File: config.mk
export PLATFORM = asap7
export DESIGN_NAME = im_arbiter
export DESIGN_NICKNAME = d
export VERILOG_FILES = /design/src/rtl/im_arbiter.sv
export SDC_FILE = /design/constraint.sdc
export NUM_CORES = 1
export LEC_CHECK = 0
export ABC_AREA = 1
export ABC_CLOCK_PERIOD_IN_PS = 580
export BUFFER_PORTS_ARGS = -buffer_cell BUFx4_ASAP7_75t_R
export CELL_PAD_IN_SITES_DETAIL_PLACEMENT = 0
export CELL_PAD_IN_SITES_GLOBAL_PLACEMENT = 1
export CORE_UTILIZATION = 24
export CORNER = TC
export DETAILED_ROUTE_END_ITERATION = 12
export PLACE_DENSITY_LB_ADDON = 0.1
export SYNTH_ARGS = -nofsm -noshare
export SYNTH_HDL_FRONTEND = slang
export SYNTH_SLANG_ARGS = --single-unit
File: constraint.sdc
# times in ps, capacitances in fF
create_clock -name clk -period 580 [get_ports clk]
set_clock_uncertainty 10 [all_clocks]
set_input_delay 174 -clock clk [delete_from_list [all_inputs] [get_ports clk]]
set_output_delay 174 -clock clk [all_outputs]
set_load 2 [all_outputs]
File: src/rtl/im_arbiter.sv
// Fetch/debug arbiter for the instruction-memory read port, with byte-to-word address checking.
// Grant is combinational; the response follows one cycle after the grant. Fetch has priority, and a starvation counter lets debug through.
module im_arbiter #(
   parameter int unsigned ADDR_W       = 12,
   parameter logic [31:0] BASE_ADDR    = 32'h0000_3000,
   parameter int unsigned STARVE_LIMIT = 4
) (
   input  logic              clk,
   input  logic              reset,
   input  logic              f_req,
   input  logic [31:0]       f_addr,
   output logic              f_gnt,
   output logic              f_rvalid,
   output logic [31:0]       f_rdata,
   output logic              f_err,
   input  logic              d_req,
   input  logic [31:0]       d_addr,
   output logic              d_gnt,
   output logic              d_rvalid,
   output logic [31:0]       d_rdata,
   output logic              d_err,
   output logic              mem_en,
   output logic [ADDR_W-1:0] mem_idx,
   input  logic [31:0]       mem_rdata
);

   localparam logic [3:0] LIMIT = 4'(STARVE_LIMIT);

   logic [29:0]       w_f_word, w_d_word;
   logic              w_f_bad, w_d_bad, w_d_win, w_gnt_bad;
   logic              r_pend_valid, r_owner_d, r_pend_err;
   logic [3:0]        r_starve_cnt;

   // Below-base addresses wrap to huge offsets, but the explicit compare keeps them bad for any BASE_ADDR.
   assign w_f_word = 30'((f_addr - BASE_ADDR) >> 2);
   assign w_d_word = 30'((d_addr - BASE_ADDR) >> 2);
   assign w_f_bad  = (f_addr < BASE_ADDR) | (|w_f_word[29:ADDR_W]) | (|f_addr[1:0]);
   assign w_d_bad  = (d_addr < BASE_ADDR) | (|w_d_word[29:ADDR_W]) | (|d_addr[1:0]);

   assign w_d_win = d_req & (r_starve_cnt == LIMIT);
   assign f_gnt   = f_req & ~w_d_win;
   assign d_gnt   = d_req & (w_d_win | ~f_req);

   always_comb begin
      mem_en    = 1'b0;
      mem_idx   = '0;
      w_gnt_bad = 1'b0;
      if (f_gnt) begin
         mem_en    = ~w_f_bad;
         mem_idx   = w_f_bad ? '0 : w_f_word[ADDR_W-1:0];
         w_gnt_bad = w_f_bad;
      end else if (d_gnt) begin
         mem_en    = ~w_d_bad;
         mem_idx   = w_d_bad ? '0 : w_d_word[ADDR_W-1:0];
         w_gnt_bad = w_d_bad;
      end
   end

   always_ff @(posedge clk or negedge reset) begin
      if (!reset) begin
         r_pend_valid <= 1'b0;
         r_owner_d    <= 1'b0;
         r_pend_err   <= 1'b0;
         r_starve_cnt <= 4'd0;
      end else begin
         r_pend_valid <= f_gnt | d_gnt;
         r_owner_d    <= d_gnt;
         r_pend_err   <= w_gnt_bad;
         if (!d_req || d_gnt)
            r_starve_cnt <= 4'd0;
         else if (r_starve_cnt != LIMIT)
            r_starve_cnt <= r_starve_cnt + 4'd1;
      end
   end

   assign f_rvalid = r_pend_valid & ~r_owner_d;
   assign d_rvalid = r_pend_valid & r_owner_d;
   assign f_err    = f_rvalid & r_pend_err;
   assign d_err    = d_rvalid & r_pend_err;
   assign f_rdata  = (f_rvalid & ~r_pend_err) ? mem_rdata : 32'd0;
   assign d_rdata  = (d_rvalid & ~r_pend_err) ? mem_rdata : 32'd0;

endmodule

==> results of run 1 <==
## layer usage
metal | GRT usage, % | part of all wire (%)
M3 | 11.98 | 40
M2 | 13.26 | 32
M6 | 0 | 0
M7 | 0 | 0
M4 | 4.915 | 18
M5 | 3.831 | 9.2
## cells by family after synthesis
family	Yosys count	synth area share (%)
AND/OR/NAND/NOR	141	62.81
buffers and inverters	34	10.24
AO/OA/AOI/OAI	20	11.00
flip-flops	7	12.67
XOR/XNOR	4	3.064
other	1	0.2089
## per-stage QoR
step                hold slack, ps  power, mW  std cells  setup WS [ps]
detailed placement           69.91    0.05763        462         0.7566
global placement             69.43    0.05748        462          1.076
CTS                          69.52    0.06952        466         0.4517
global route                 72.84    0.07263        466        0.06969
finish                       69.40    0.06948        466          8.551
floorplan                    64.57    0.02877        213          47.26
## flip-flops by register name, summed over array words and instances, names as in the netlist
register,flops
r_starve_cnt,4
r_owner_d,1
r_pend_err,1
r_pend_valid,1
## area by class of cell
cell class | count | share of cell area, %
tie cells | 7 | 0.7214
clock buffers | 4 | 0.6870
inverters | 19 | 1.992
well taps | 68 | 4.672
repair buffers | 196 | 47.06
multi-input cells | 165 | 38.61
flip-flops and latches | 7 | 6.252
## synthesized netlist by cell type, drive strengths merged
cell,count
DFFASRHQN,7
NAND3,4
BUF,15
XOR2,2
NOR3,1
AND4,1
TIEHI,1
AO21,1
NOR2,21
AND2,5
OR3,3
NAND2,30
INV,19
XNOR2,2
AOI21,3
OR4,5
AND3,71
OAI21,16
## repair_timing
action | 4_1_cts | 5_1_grt
hold buffers | 0 | 0
resized for setup | 0 | 5
endpoints found under the setup margin | 0 | 13
## power by group through the flow
stage / registers (mW) / logic [mW] / clock network (mW)
floorplan: 0.0109 / 0.0179 / 0
global placement: 0.0109 / 0.0465 / 0
detailed placement: 0.0109 / 0.0467 / 0
CTS: 0.0107 / 0.0467 / 0.0121
global route: 0.0108 / 0.0490 / 0.0129
finish: 0.0107 / 0.0470 / 0.0118
## final timing paths
| path | from | to | slack, ps | cells after the start |
|---|---|---|---|---|
| min in group asynchronous | reset | r_starve_cnt[3] | 124 | 1 |
| hold / removal | r_starve_cnt[1] | r_starve_cnt[1] | 69 | 2 |
| setup / recovery | d_addr[13] | mem_idx[6] | 9 | 9 |
| hold reg to reg | r_starve_cnt[1] | r_starve_cnt[1] | 69 | 2 |
| max in group asynchronous | reset | r_pend_err | 422 | 1 |
| setup reg to reg | r_starve_cnt[0] | r_pend_err | 329 | 6 |
## critical path: stages
cell and delay, ps:
BUFx4 24, NAND2x2 17, XNOR2x2 38, NAND3x1 25
NOR3x2 21, NAND3x2 22, BUFx6f 26, OAI21x1 11
BUFx4 28
==> metrics.cfg, run 1 <==
[power]
peakVddDrop_mv = 0.3887
cellPowerDensity_nw_per_um2 = 1637
p_comb_share_pct = 67.6
p_leak_nw = 47.59
p_sw_uw = 24.58
switching_share_pct = 35.37
power_frac_clock_pct = 17.0
p_int_uw = 44.86
p_seq_share_pct = 15.4

[synthesis]
yosys_warnings = 1
avgSynthCellArea_um2 = 0.1011
ys_top_cells_by_area = AND3x1 29%, DFFASRHQNx1 13%, NAND2x1 12%, OAI21x1 8.9%, NOR2x1 8.8%
synthCells = 207
yosysTopAreaCell = AND3x1
synth_top_cell_area_share_pct = 28.83
netlist_area_um2 = 20.94
ys_ff_latch = 7
ys_types = 24
ys_seq_area_share_pct = 12.67

[clock_network]
clk_pin_slew_ps = 14
postCtsSetupBuffers = 0
cts-buffers-inserted = 3
clk_path_buf_depth = 2
clock_latency_ps = 36
cts_root_buf = BUFx2
cts_tree = done
clock-sinks = 7
cts_htree_levels = 1

[finish]
insertedDiodeCount = 0
most-common-layout-cells = 182 x BUFx4, 69 x AND3x1, 28 x NAND2x1
multi_input_area_um2 = 16.39
final_core_utilization_pct = 49.78
syn2layout_area_growth_pct = 102.7
seqCellArea_um2 = 2.654
layout_commonest_cell = BUFx4
nets = 499
fin_area_um2 = 42.44
drive_gt1_share_pct = 55.53
fillers = 495

[drt]
routed-wl-m4_um = 137
viasPerCell = 5.307
wirelength_um = 747
wl_m3_um = 301
wl_m2_um = 238
dr.pass1.iters = 2
wl_per_cell_um = 1.603
drtIter0Drc = 35
drc = 0
final_antenna_net_count = 0
vias = 2473

[placement]
io_buffer_count = 182
gp_congestion = 0.5516
dp_hpwl_um = 677.6
placed_area_um2 = 41.86

[global_routing]
gr-total-overflow = 0
first_global_vias = 2507
grtUsageTotal_pct = 6.835
grt_max_degree = 66
grt_pass1_wl_um = 1143

[outcome]
outcome = finished clean

[sta]
slew_violations = 0
period_minus_slack_ps = 571.4
fmax_mhz = 1750
period_share_pct = 98.53
setup_violations = 0
worst_pin_slew_ps = 147.1
tns_ps = 0
slew_headroom_pct = 54.04
rsz0062_at_grt = no
hold_viol_final = 0

[floorplan]
core_area_um2 = 85.26
start_util_pct = 24.56
rows = 34
die_h_um = 11.34
die_area_um2 = 128.6
dieWidth_um = 11.34
io_pins = 183

[setup_path]
cp-end-kind = output pin
start_kind = primary input
critPathKind = primary input to output pin
cp.arrival_ps = 387
path_max_fanout = 8
required_ps = 396

[worst_hold_path]
hp-class = flip-flop to flip-flop

[job]
cap_violations = 0

No activity file was read; power rests on OpenSTA's default activity.
==> inputs of run 2 (changes only) <==
--- a/config.mk
+++ b/config.mk
@@ -5,12 +5,11 @@
 export SDC_FILE = /design/constraint.sdc
 export NUM_CORES = 1
 export LEC_CHECK = 0
-export ABC_AREA = 1
 export ABC_CLOCK_PERIOD_IN_PS = 580
 export BUFFER_PORTS_ARGS = -buffer_cell BUFx4_ASAP7_75t_R
 export CELL_PAD_IN_SITES_DETAIL_PLACEMENT = 0
 export CELL_PAD_IN_SITES_GLOBAL_PLACEMENT = 1
-export CORE_UTILIZATION = 24
+export CORE_UTILIZATION = 22
 export CORNER = TC
 export DETAILED_ROUTE_END_ITERATION = 12
 export PLACE_DENSITY_LB_ADDON = 0.1
==> run 2 against run 1 <==
- combinational power decreased by 6.4%
- core utilization increased by 1.0 points
- via count decreased by 3.7%
- count of clock-buffer cells in the layout unchanged
- cell area decreased by 4.4%
- non-clock buffer count increased by 4
- critical path depth decreased by 2
- global-route usage increased by 0.79 points
==> metrics.cfg, run 2 <==
[floorplan]
die_h_um = 11.04
rows = 33
io_pins = 183
start_util_pct = 22.49
die_area_um2 = 121.8
dieWidth_um = 11.04
core_area_um2 = 79.87

[finish]
insertedDiodeCount = 0
regMostFlops = r_starve_cnt
largest_reg_flops = 4
most-common-layout-cells = 150 x BUFx4, 44 x AND2x2, 37 x AND3x1
nets = 466
syn2layout_area_growth_pct = 125.9
drive_gt1_share_pct = 74.52
layout_commonest_cell = BUFx4
multi_input_area_um2 = 13.94
fillers = 467
seqCellArea_um2 = 2.654

[drt]
drtIter0Drc = 37
vias = 2381
dr.pass1.iters = 5
wirelength_um = 788
wl_per_cell_um = 1.828
drc = 0
final_antenna_net_count = 0
viasPerCell = 5.524

[synthesis]
async_flop_share_pct = 100.0
synthCells = 169
ys_types = 29
ys_ff_latch = 7
synth.most_common_cell = AND2x2
ys_seq_area_share_pct = 14.77
avgSynthCellArea_um2 = 0.1063
synthTopCellsByCount = 44 x AND2x2, 38 x AND3x1, 11 x BUFx2
synth_ff_type = DFFASRHQNx1
ys_top_cells_by_area = AND2x2 21%, AND3x1 19%, DFFASRHQNx1 15%, AO32x2 6.6%, BUFx2 4.5%
netlist_area_um2 = 17.96
yosysTopAreaCell = AND2x2
yosys_warnings = 1
synth_top_cell_area_share_pct = 21.43

[setup_path]
cp_slowest_cell = OR4x1
slowest_delay_ps = 43
crit_family = simple AND/OR/NAND/NOR gates
required_ps = 396
critPathBufInv = 2
critPathKind = primary input to output pin
cp.arrival_ps = 393
crit_chain = BUFx4 > OR2x2 > OR4x1 > OR3x1 > AND3x4 > AO32x2 > BUFx4f
path_max_fanout = 7
cp-end-kind = output pin
start_kind = primary input

[power]
peakVddDrop_mv = 0.3929
cellPowerDensity_nw_per_um2 = 1644
p_total_uw = 66.70
p_leak_nw = 49.70

[sta]
worst_slack_ps = 3.355
period_share_pct = 99.42
setup_violations = 0
hold_viol_final = 0
period_minus_slack_ps = 576.6
slew_violations = 0
worst_pin_slew_ps = 80.82
slew_headroom_pct = 74.74
whs_ps = 66.31
fmax_mhz = 1734
rsz0062_at_grt = yes

[global_routing]
grt_pass1_wl_um = 1215
gr-total-overflow = 0
grt_max_degree = 35
grtUsageTotal_pct = 7.625
first_global_vias = 2478

[clock_network]
cts_root_buf = BUFx2
cts_tree = done
clk_pin_slew_ps = 14
cts_htree_levels = 1
clock-sinks = 7
cts-buffers-inserted = 3
cts_hold_buf = 0
clk_path_buf_depth = 2
clock_latency_ps = 36

[outcome]
outcome = finished clean

[worst_hold_path]
hp-class = flip-flop to flip-flop

[placement]
gp_congestion = 0.5673
pre_cts_ws_ps = -25.25
dp_hpwl_um = 670.1
io_buffer_count = 182

[job]
cap_violations = 0

==> run 2: cell count changes in the layout (fill, tap and decap cells not counted), moves of 4 or more <==
cell,previous run,this run
BUFx4f,0,22
NOR2x1,17,3
NAND2x1,28,2
BUFx6f,3,12
OR5x1,0,4
AO32x2,0,9
OAI21x1,16,3
BUFx3,11,16
INVx1,18,10
BUFx4,182,150
AND2x2,5,44
AND3x1,69,37
==> run 2: area by class of cell <==
class | instances | area share [%]
inverter | 10 | 1.078
tie | 7 | 0.7546
clock buffer | 4 | 0.7186
timing repair buffer | 200 | 51.81
multi-input combinational | 137 | 34.35
tap | 66 | 4.743
sequential | 7 | 6.540
==> run 2: worst paths after layout <==
path / from / endpoint / slack [ps] / depth (start not counted)
worst min-delay path: r_starve_cnt[2] / r_starve_cnt[2] / 66 / 2
min in group asynchronous: reset / r_starve_cnt[0] / 124 / 1
max in group asynchronous: reset / r_pend_err / 422 / 1
worst max register to register: r_starve_cnt[0] / r_pend_err / 293 / 7
worst max-delay path: d_addr[23] / mem_idx[7] / 3 / 7
worst min register to register: r_starve_cnt[2] / r_starve_cnt[2] / 66 / 2
==> run 2: kinds of logic after synthesis <==
logic type | after synthesis | synth area share [%]
AOI/OAI and AO/OA | 21 | 15.50
xor gates and xnor gates | 6 | 5.357
buffers and inverters | 25 | 9.172
DFF | 7 | 14.77
other | 1 | 0.2435
and+or+nand+nor | 109 | 54.95
==> run 2: timing repair <==
action	CTS	global route
pin swaps	21	11
gates resized for setup	37	10
gates cloned	3	0
setup endpoints to repair	13	13
setup buffers	5	0
==> run 2: through the flow <==
stage | instance area, µm² | setup TNS, ps | cells | util (%)
6_report | 40.58 | 0 | 431 | 50.80
5_1_grt | 40.58 | -3.068 | 431 | 50.80
4_1_cts | 40.36 | -1.784 | 431 | 50.53
3_5_place_dp | 38.59 | -293.3 | 419 | 48.32
3_3_place_gp | 38.59 | -266.1 | 419 | 48.32
2_1_floorplan | 18.23 | 0 | 175 | -
==> run 2: power by group <==
group	total (mW)	internal, mW	leakage, nW	switching (mW)
Combinational	0.0440	0.0289	48.3	0.0150
Sequential	0.0109	0.0103	1.14	0.000607
Clock	0.0119	0.00692	0.273	0.00496
Total	0.0667	0.0461	49.7	0.0205
==> run 2: worst min-delay path: stages (launching register included) <==
cell and delay (ps):
DFFASRHQNx1 62, OAI21x1 10, AND4x1 18
==> run 2: per-layer routing <==
layer / track usage (%) / vias up / routed length (µm)
M7: 0 / - / 0
M6: 0 / 0 / 0
M5: 3.720 / 0 / 69
M4: 5.158 / 64 / 135
M3: 12.64 / 222 / 288
M2: 16.34 / 1104 / 295
M1: - / 991 / -
==> inputs of run 3 (changes only) <==
==> config.mk (replaced) <==
export PLATFORM = asap7
export DESIGN_NAME = im_arbiter
export DESIGN_NICKNAME = d
export VERILOG_FILES = /design/src/rtl/im_arbiter.sv
export SDC_FILE = /design/constraint.sdc
export NUM_CORES = 1
export LEC_CHECK = 0
export ABC_CLOCK_PERIOD_IN_PS = 580
export BUFFER_PORTS_ARGS = -buffer_cell BUFx4_ASAP7_75t_R
export CORE_MARGIN = 1.2
export CORE_UTILIZATION = 34
export CORNER = TC
export DETAILED_ROUTE_END_ITERATION = 12
export PLACE_DENSITY = 0.82
export SKIP_CTS_REPAIR_TIMING = 1
export SYNTH_ARGS = -nofsm -noshare
export SYNTH_HDL_FRONTEND = slang
export SYNTH_SLANG_ARGS = --single-unit
==> run 3 against run 2 <==
- the run now ends with setup timing unresolved
- combinational power is essentially flat
- core utilization grew 29 points
- via count grew 5.2%
- count of clock-buffer cells in the layout is the same
- critical endpoint is now mem_idx[11]
- first-iteration DRC count grew 43%
- sequential power is essentially flat
- sequential share of layout area is essentially flat
- setup slack lost 4.1 ps
- hold slack lost 0.063 ps
- clock power is essentially flat
- register-to-register slack gained 17 ps
==> metrics.cfg, run 3 (synthesis results as in run 2) <==
[global_routing]
gr-total-overflow = 0
top_usage_layer = M2
grt_pass1_wl_um = 1186
m3_usage_pct = 17.56
grt_util_m4_pct = 9.324
grt_max_degree = 35
first_global_vias = 2397
m2_usage_pct = 19.57
grtUsageTotal_pct = 10.03

[sta]
slew_headroom_pct = 34.15
rsz0062_at_grt = yes
fmax_mhz = 1722
worst_slack_ps = -0.7103
hold_viol_final = 0
setup_violations = 1
period_share_pct = 100.1
period_minus_slack_ps = 580.7
worst_pin_slew_ps = 210.7
slew_violations = 0

[floorplan]
dieWidth_um = 9.668
start_util_pct = 35.63
die_area_um2 = 93.47
die_h_um = 9.668
core_area_um2 = 50.42
rows = 26
io_pins = 183

[finish]
nets = 465
fin_area_um2 = 40.31
seqCellArea_um2 = 2.654
largest_reg_flops = 4
drive_gt1_share_pct = 74.73
fillers = 258
syn2layout_area_growth_pct = 124.4
most-common-layout-cells = 154 x BUFx4, 44 x AND2x2, 37 x AND3x1
regMostFlops = r_starve_cnt
layout_commonest_cell = BUFx4
multi_input_area_um2 = 14.06
insertedDiodeCount = 0

[drt]
drtIter0Drc = 53
vias = 2506
dr.pass1.iters = 4
wirelength_um = 846
final_antenna_net_count = 0
drc = 0
viasPerCell = 6.024
wl_per_cell_um = 2.034

[worst_hold_path]
hp-class = flip-flop to flip-flop

[clock_network]
clk_path_buf_depth = 2
clock-sinks = 7
clock_latency_ps = 37
cts-buffers-inserted = 3
cts_tree = done
cts_htree_levels = 1
clk_pin_slew_ps = 14
cts_root_buf = BUFx2

[job]
cap_violations = 0

[placement]
io_buffer_count = 182
gp_congestion = 0.5525
dp_hpwl_um = 711.6
placed_area_um2 = 38.27

[setup_path]
cp-end-kind = output pin
critPathKind = primary input to output pin
r2r_start = r_starve_cnt[0]
reg2reg_to = r_pend_err
required_ps = 396
ff2ff_setup_slack_ps = 311
path_max_fanout = 7
crit_end = mem_idx[11]
reg2reg_depth = 6
start_kind = primary input
crit_start = d_addr[22]
cp.arrival_ps = 397

[power]
cellPowerDensity_nw_per_um2 = 1658
peakVddDrop_mv = 0.4542
p_leak_nw = 50.44
p_total_uw = 66.83

[outcome]
failed_checks = setup timing
outcome = complete, but fails checks

-- run 3: cell count changes in the layout (fill, tap and decap cells not counted) --
cell,before,now
BUFx3,16,12
AND4x1,2,1
AND4x2,0,1
AND3x2,1,0
BUFx6f,12,15
BUFx4f,22,18
BUFx4,150,154
AND3x4,2,3
-- run 3: power breakdown --
part	internal [mW]	total, mW	switching (mW)
Combinational	0.0287	0.0440	0.0153
Sequential	0.0103	0.0109	0.000609
Clock	0.00692	0.0120	0.00504
-- run 3: routing by layer --
metal / wire length, µm / up-vias / part of all wire [%]
M2: 273 / 1219 / 32
M4: 198 / 48 / 23
M1: - / 989 / -
M6: 0 / 0 / 0
M3: 339 / 250 / 40
M7: 0 / - / 0
M5: 33 / 0 / 3.9
-- run 3: worst min-delay path by stage --
| stage | endpoint | startpoint | slack, ps | cells past startpoint |
|---|---|---|---|---|
| detailed placement | r_starve_cnt[2] | r_starve_cnt[2] | 67 | 2 |
| CTS | r_starve_cnt[2] | r_starve_cnt[2] | 67 | 2 |
| global placement | r_starve_cnt[2] | r_starve_cnt[2] | 66 | 2 |
| floorplan | r_starve_cnt[2] | r_starve_cnt[2] | 63 | 2 |
| finish | r_starve_cnt[2] | r_starve_cnt[2] | 66 | 2 |
| global route | r_starve_cnt[2] | r_starve_cnt[2] | 72 | 2 |
-- run 3: layout make-up --
| cell class | count | area share (%) |
|---|---|---|
| sequential | 7 | 6.582 |
| inverter | 10 | 1.085 |
| tie | 7 | 0.7595 |
| tap | 52 | 3.761 |
| multi-input combinational | 137 | 34.86 |
| timing repair buffer | 199 | 52.22 |
| clock buffer | 4 | 0.7233 |
-- run 3: worst max-delay path, cell delays in order --
cell and delay (ps):
BUFx4 23, OR2x2 24, OR4x1 43, OR3x1 38
AND3x4 35, AO32x2 40, BUFx6f 19
-- run 3: per-stage QoR --
| step | util, % | std cells | setup WS, ps | hold slack [ps] | TNS, ps |
|---|---|---|---|---|---|
| 5_1_grt | 79.96 | 416 | -3.972 | 71.69 | -14.12 |
| 4_1_cts | 76.49 | 410 | -26.25 | 66.93 | -303.7 |
| 3_3_place_gp | 75.91 | 406 | -22.13 | 66.39 | -262.4 |
| 3_5_place_dp | 75.91 | 406 | -25.11 | 67.07 | -290.6 |
| 6_report | 79.96 | 416 | -0.7103 | 66.25 | -0.7103 |
| 2_1_floorplan | - | 175 | 27.84 | 62.99 | 0 |
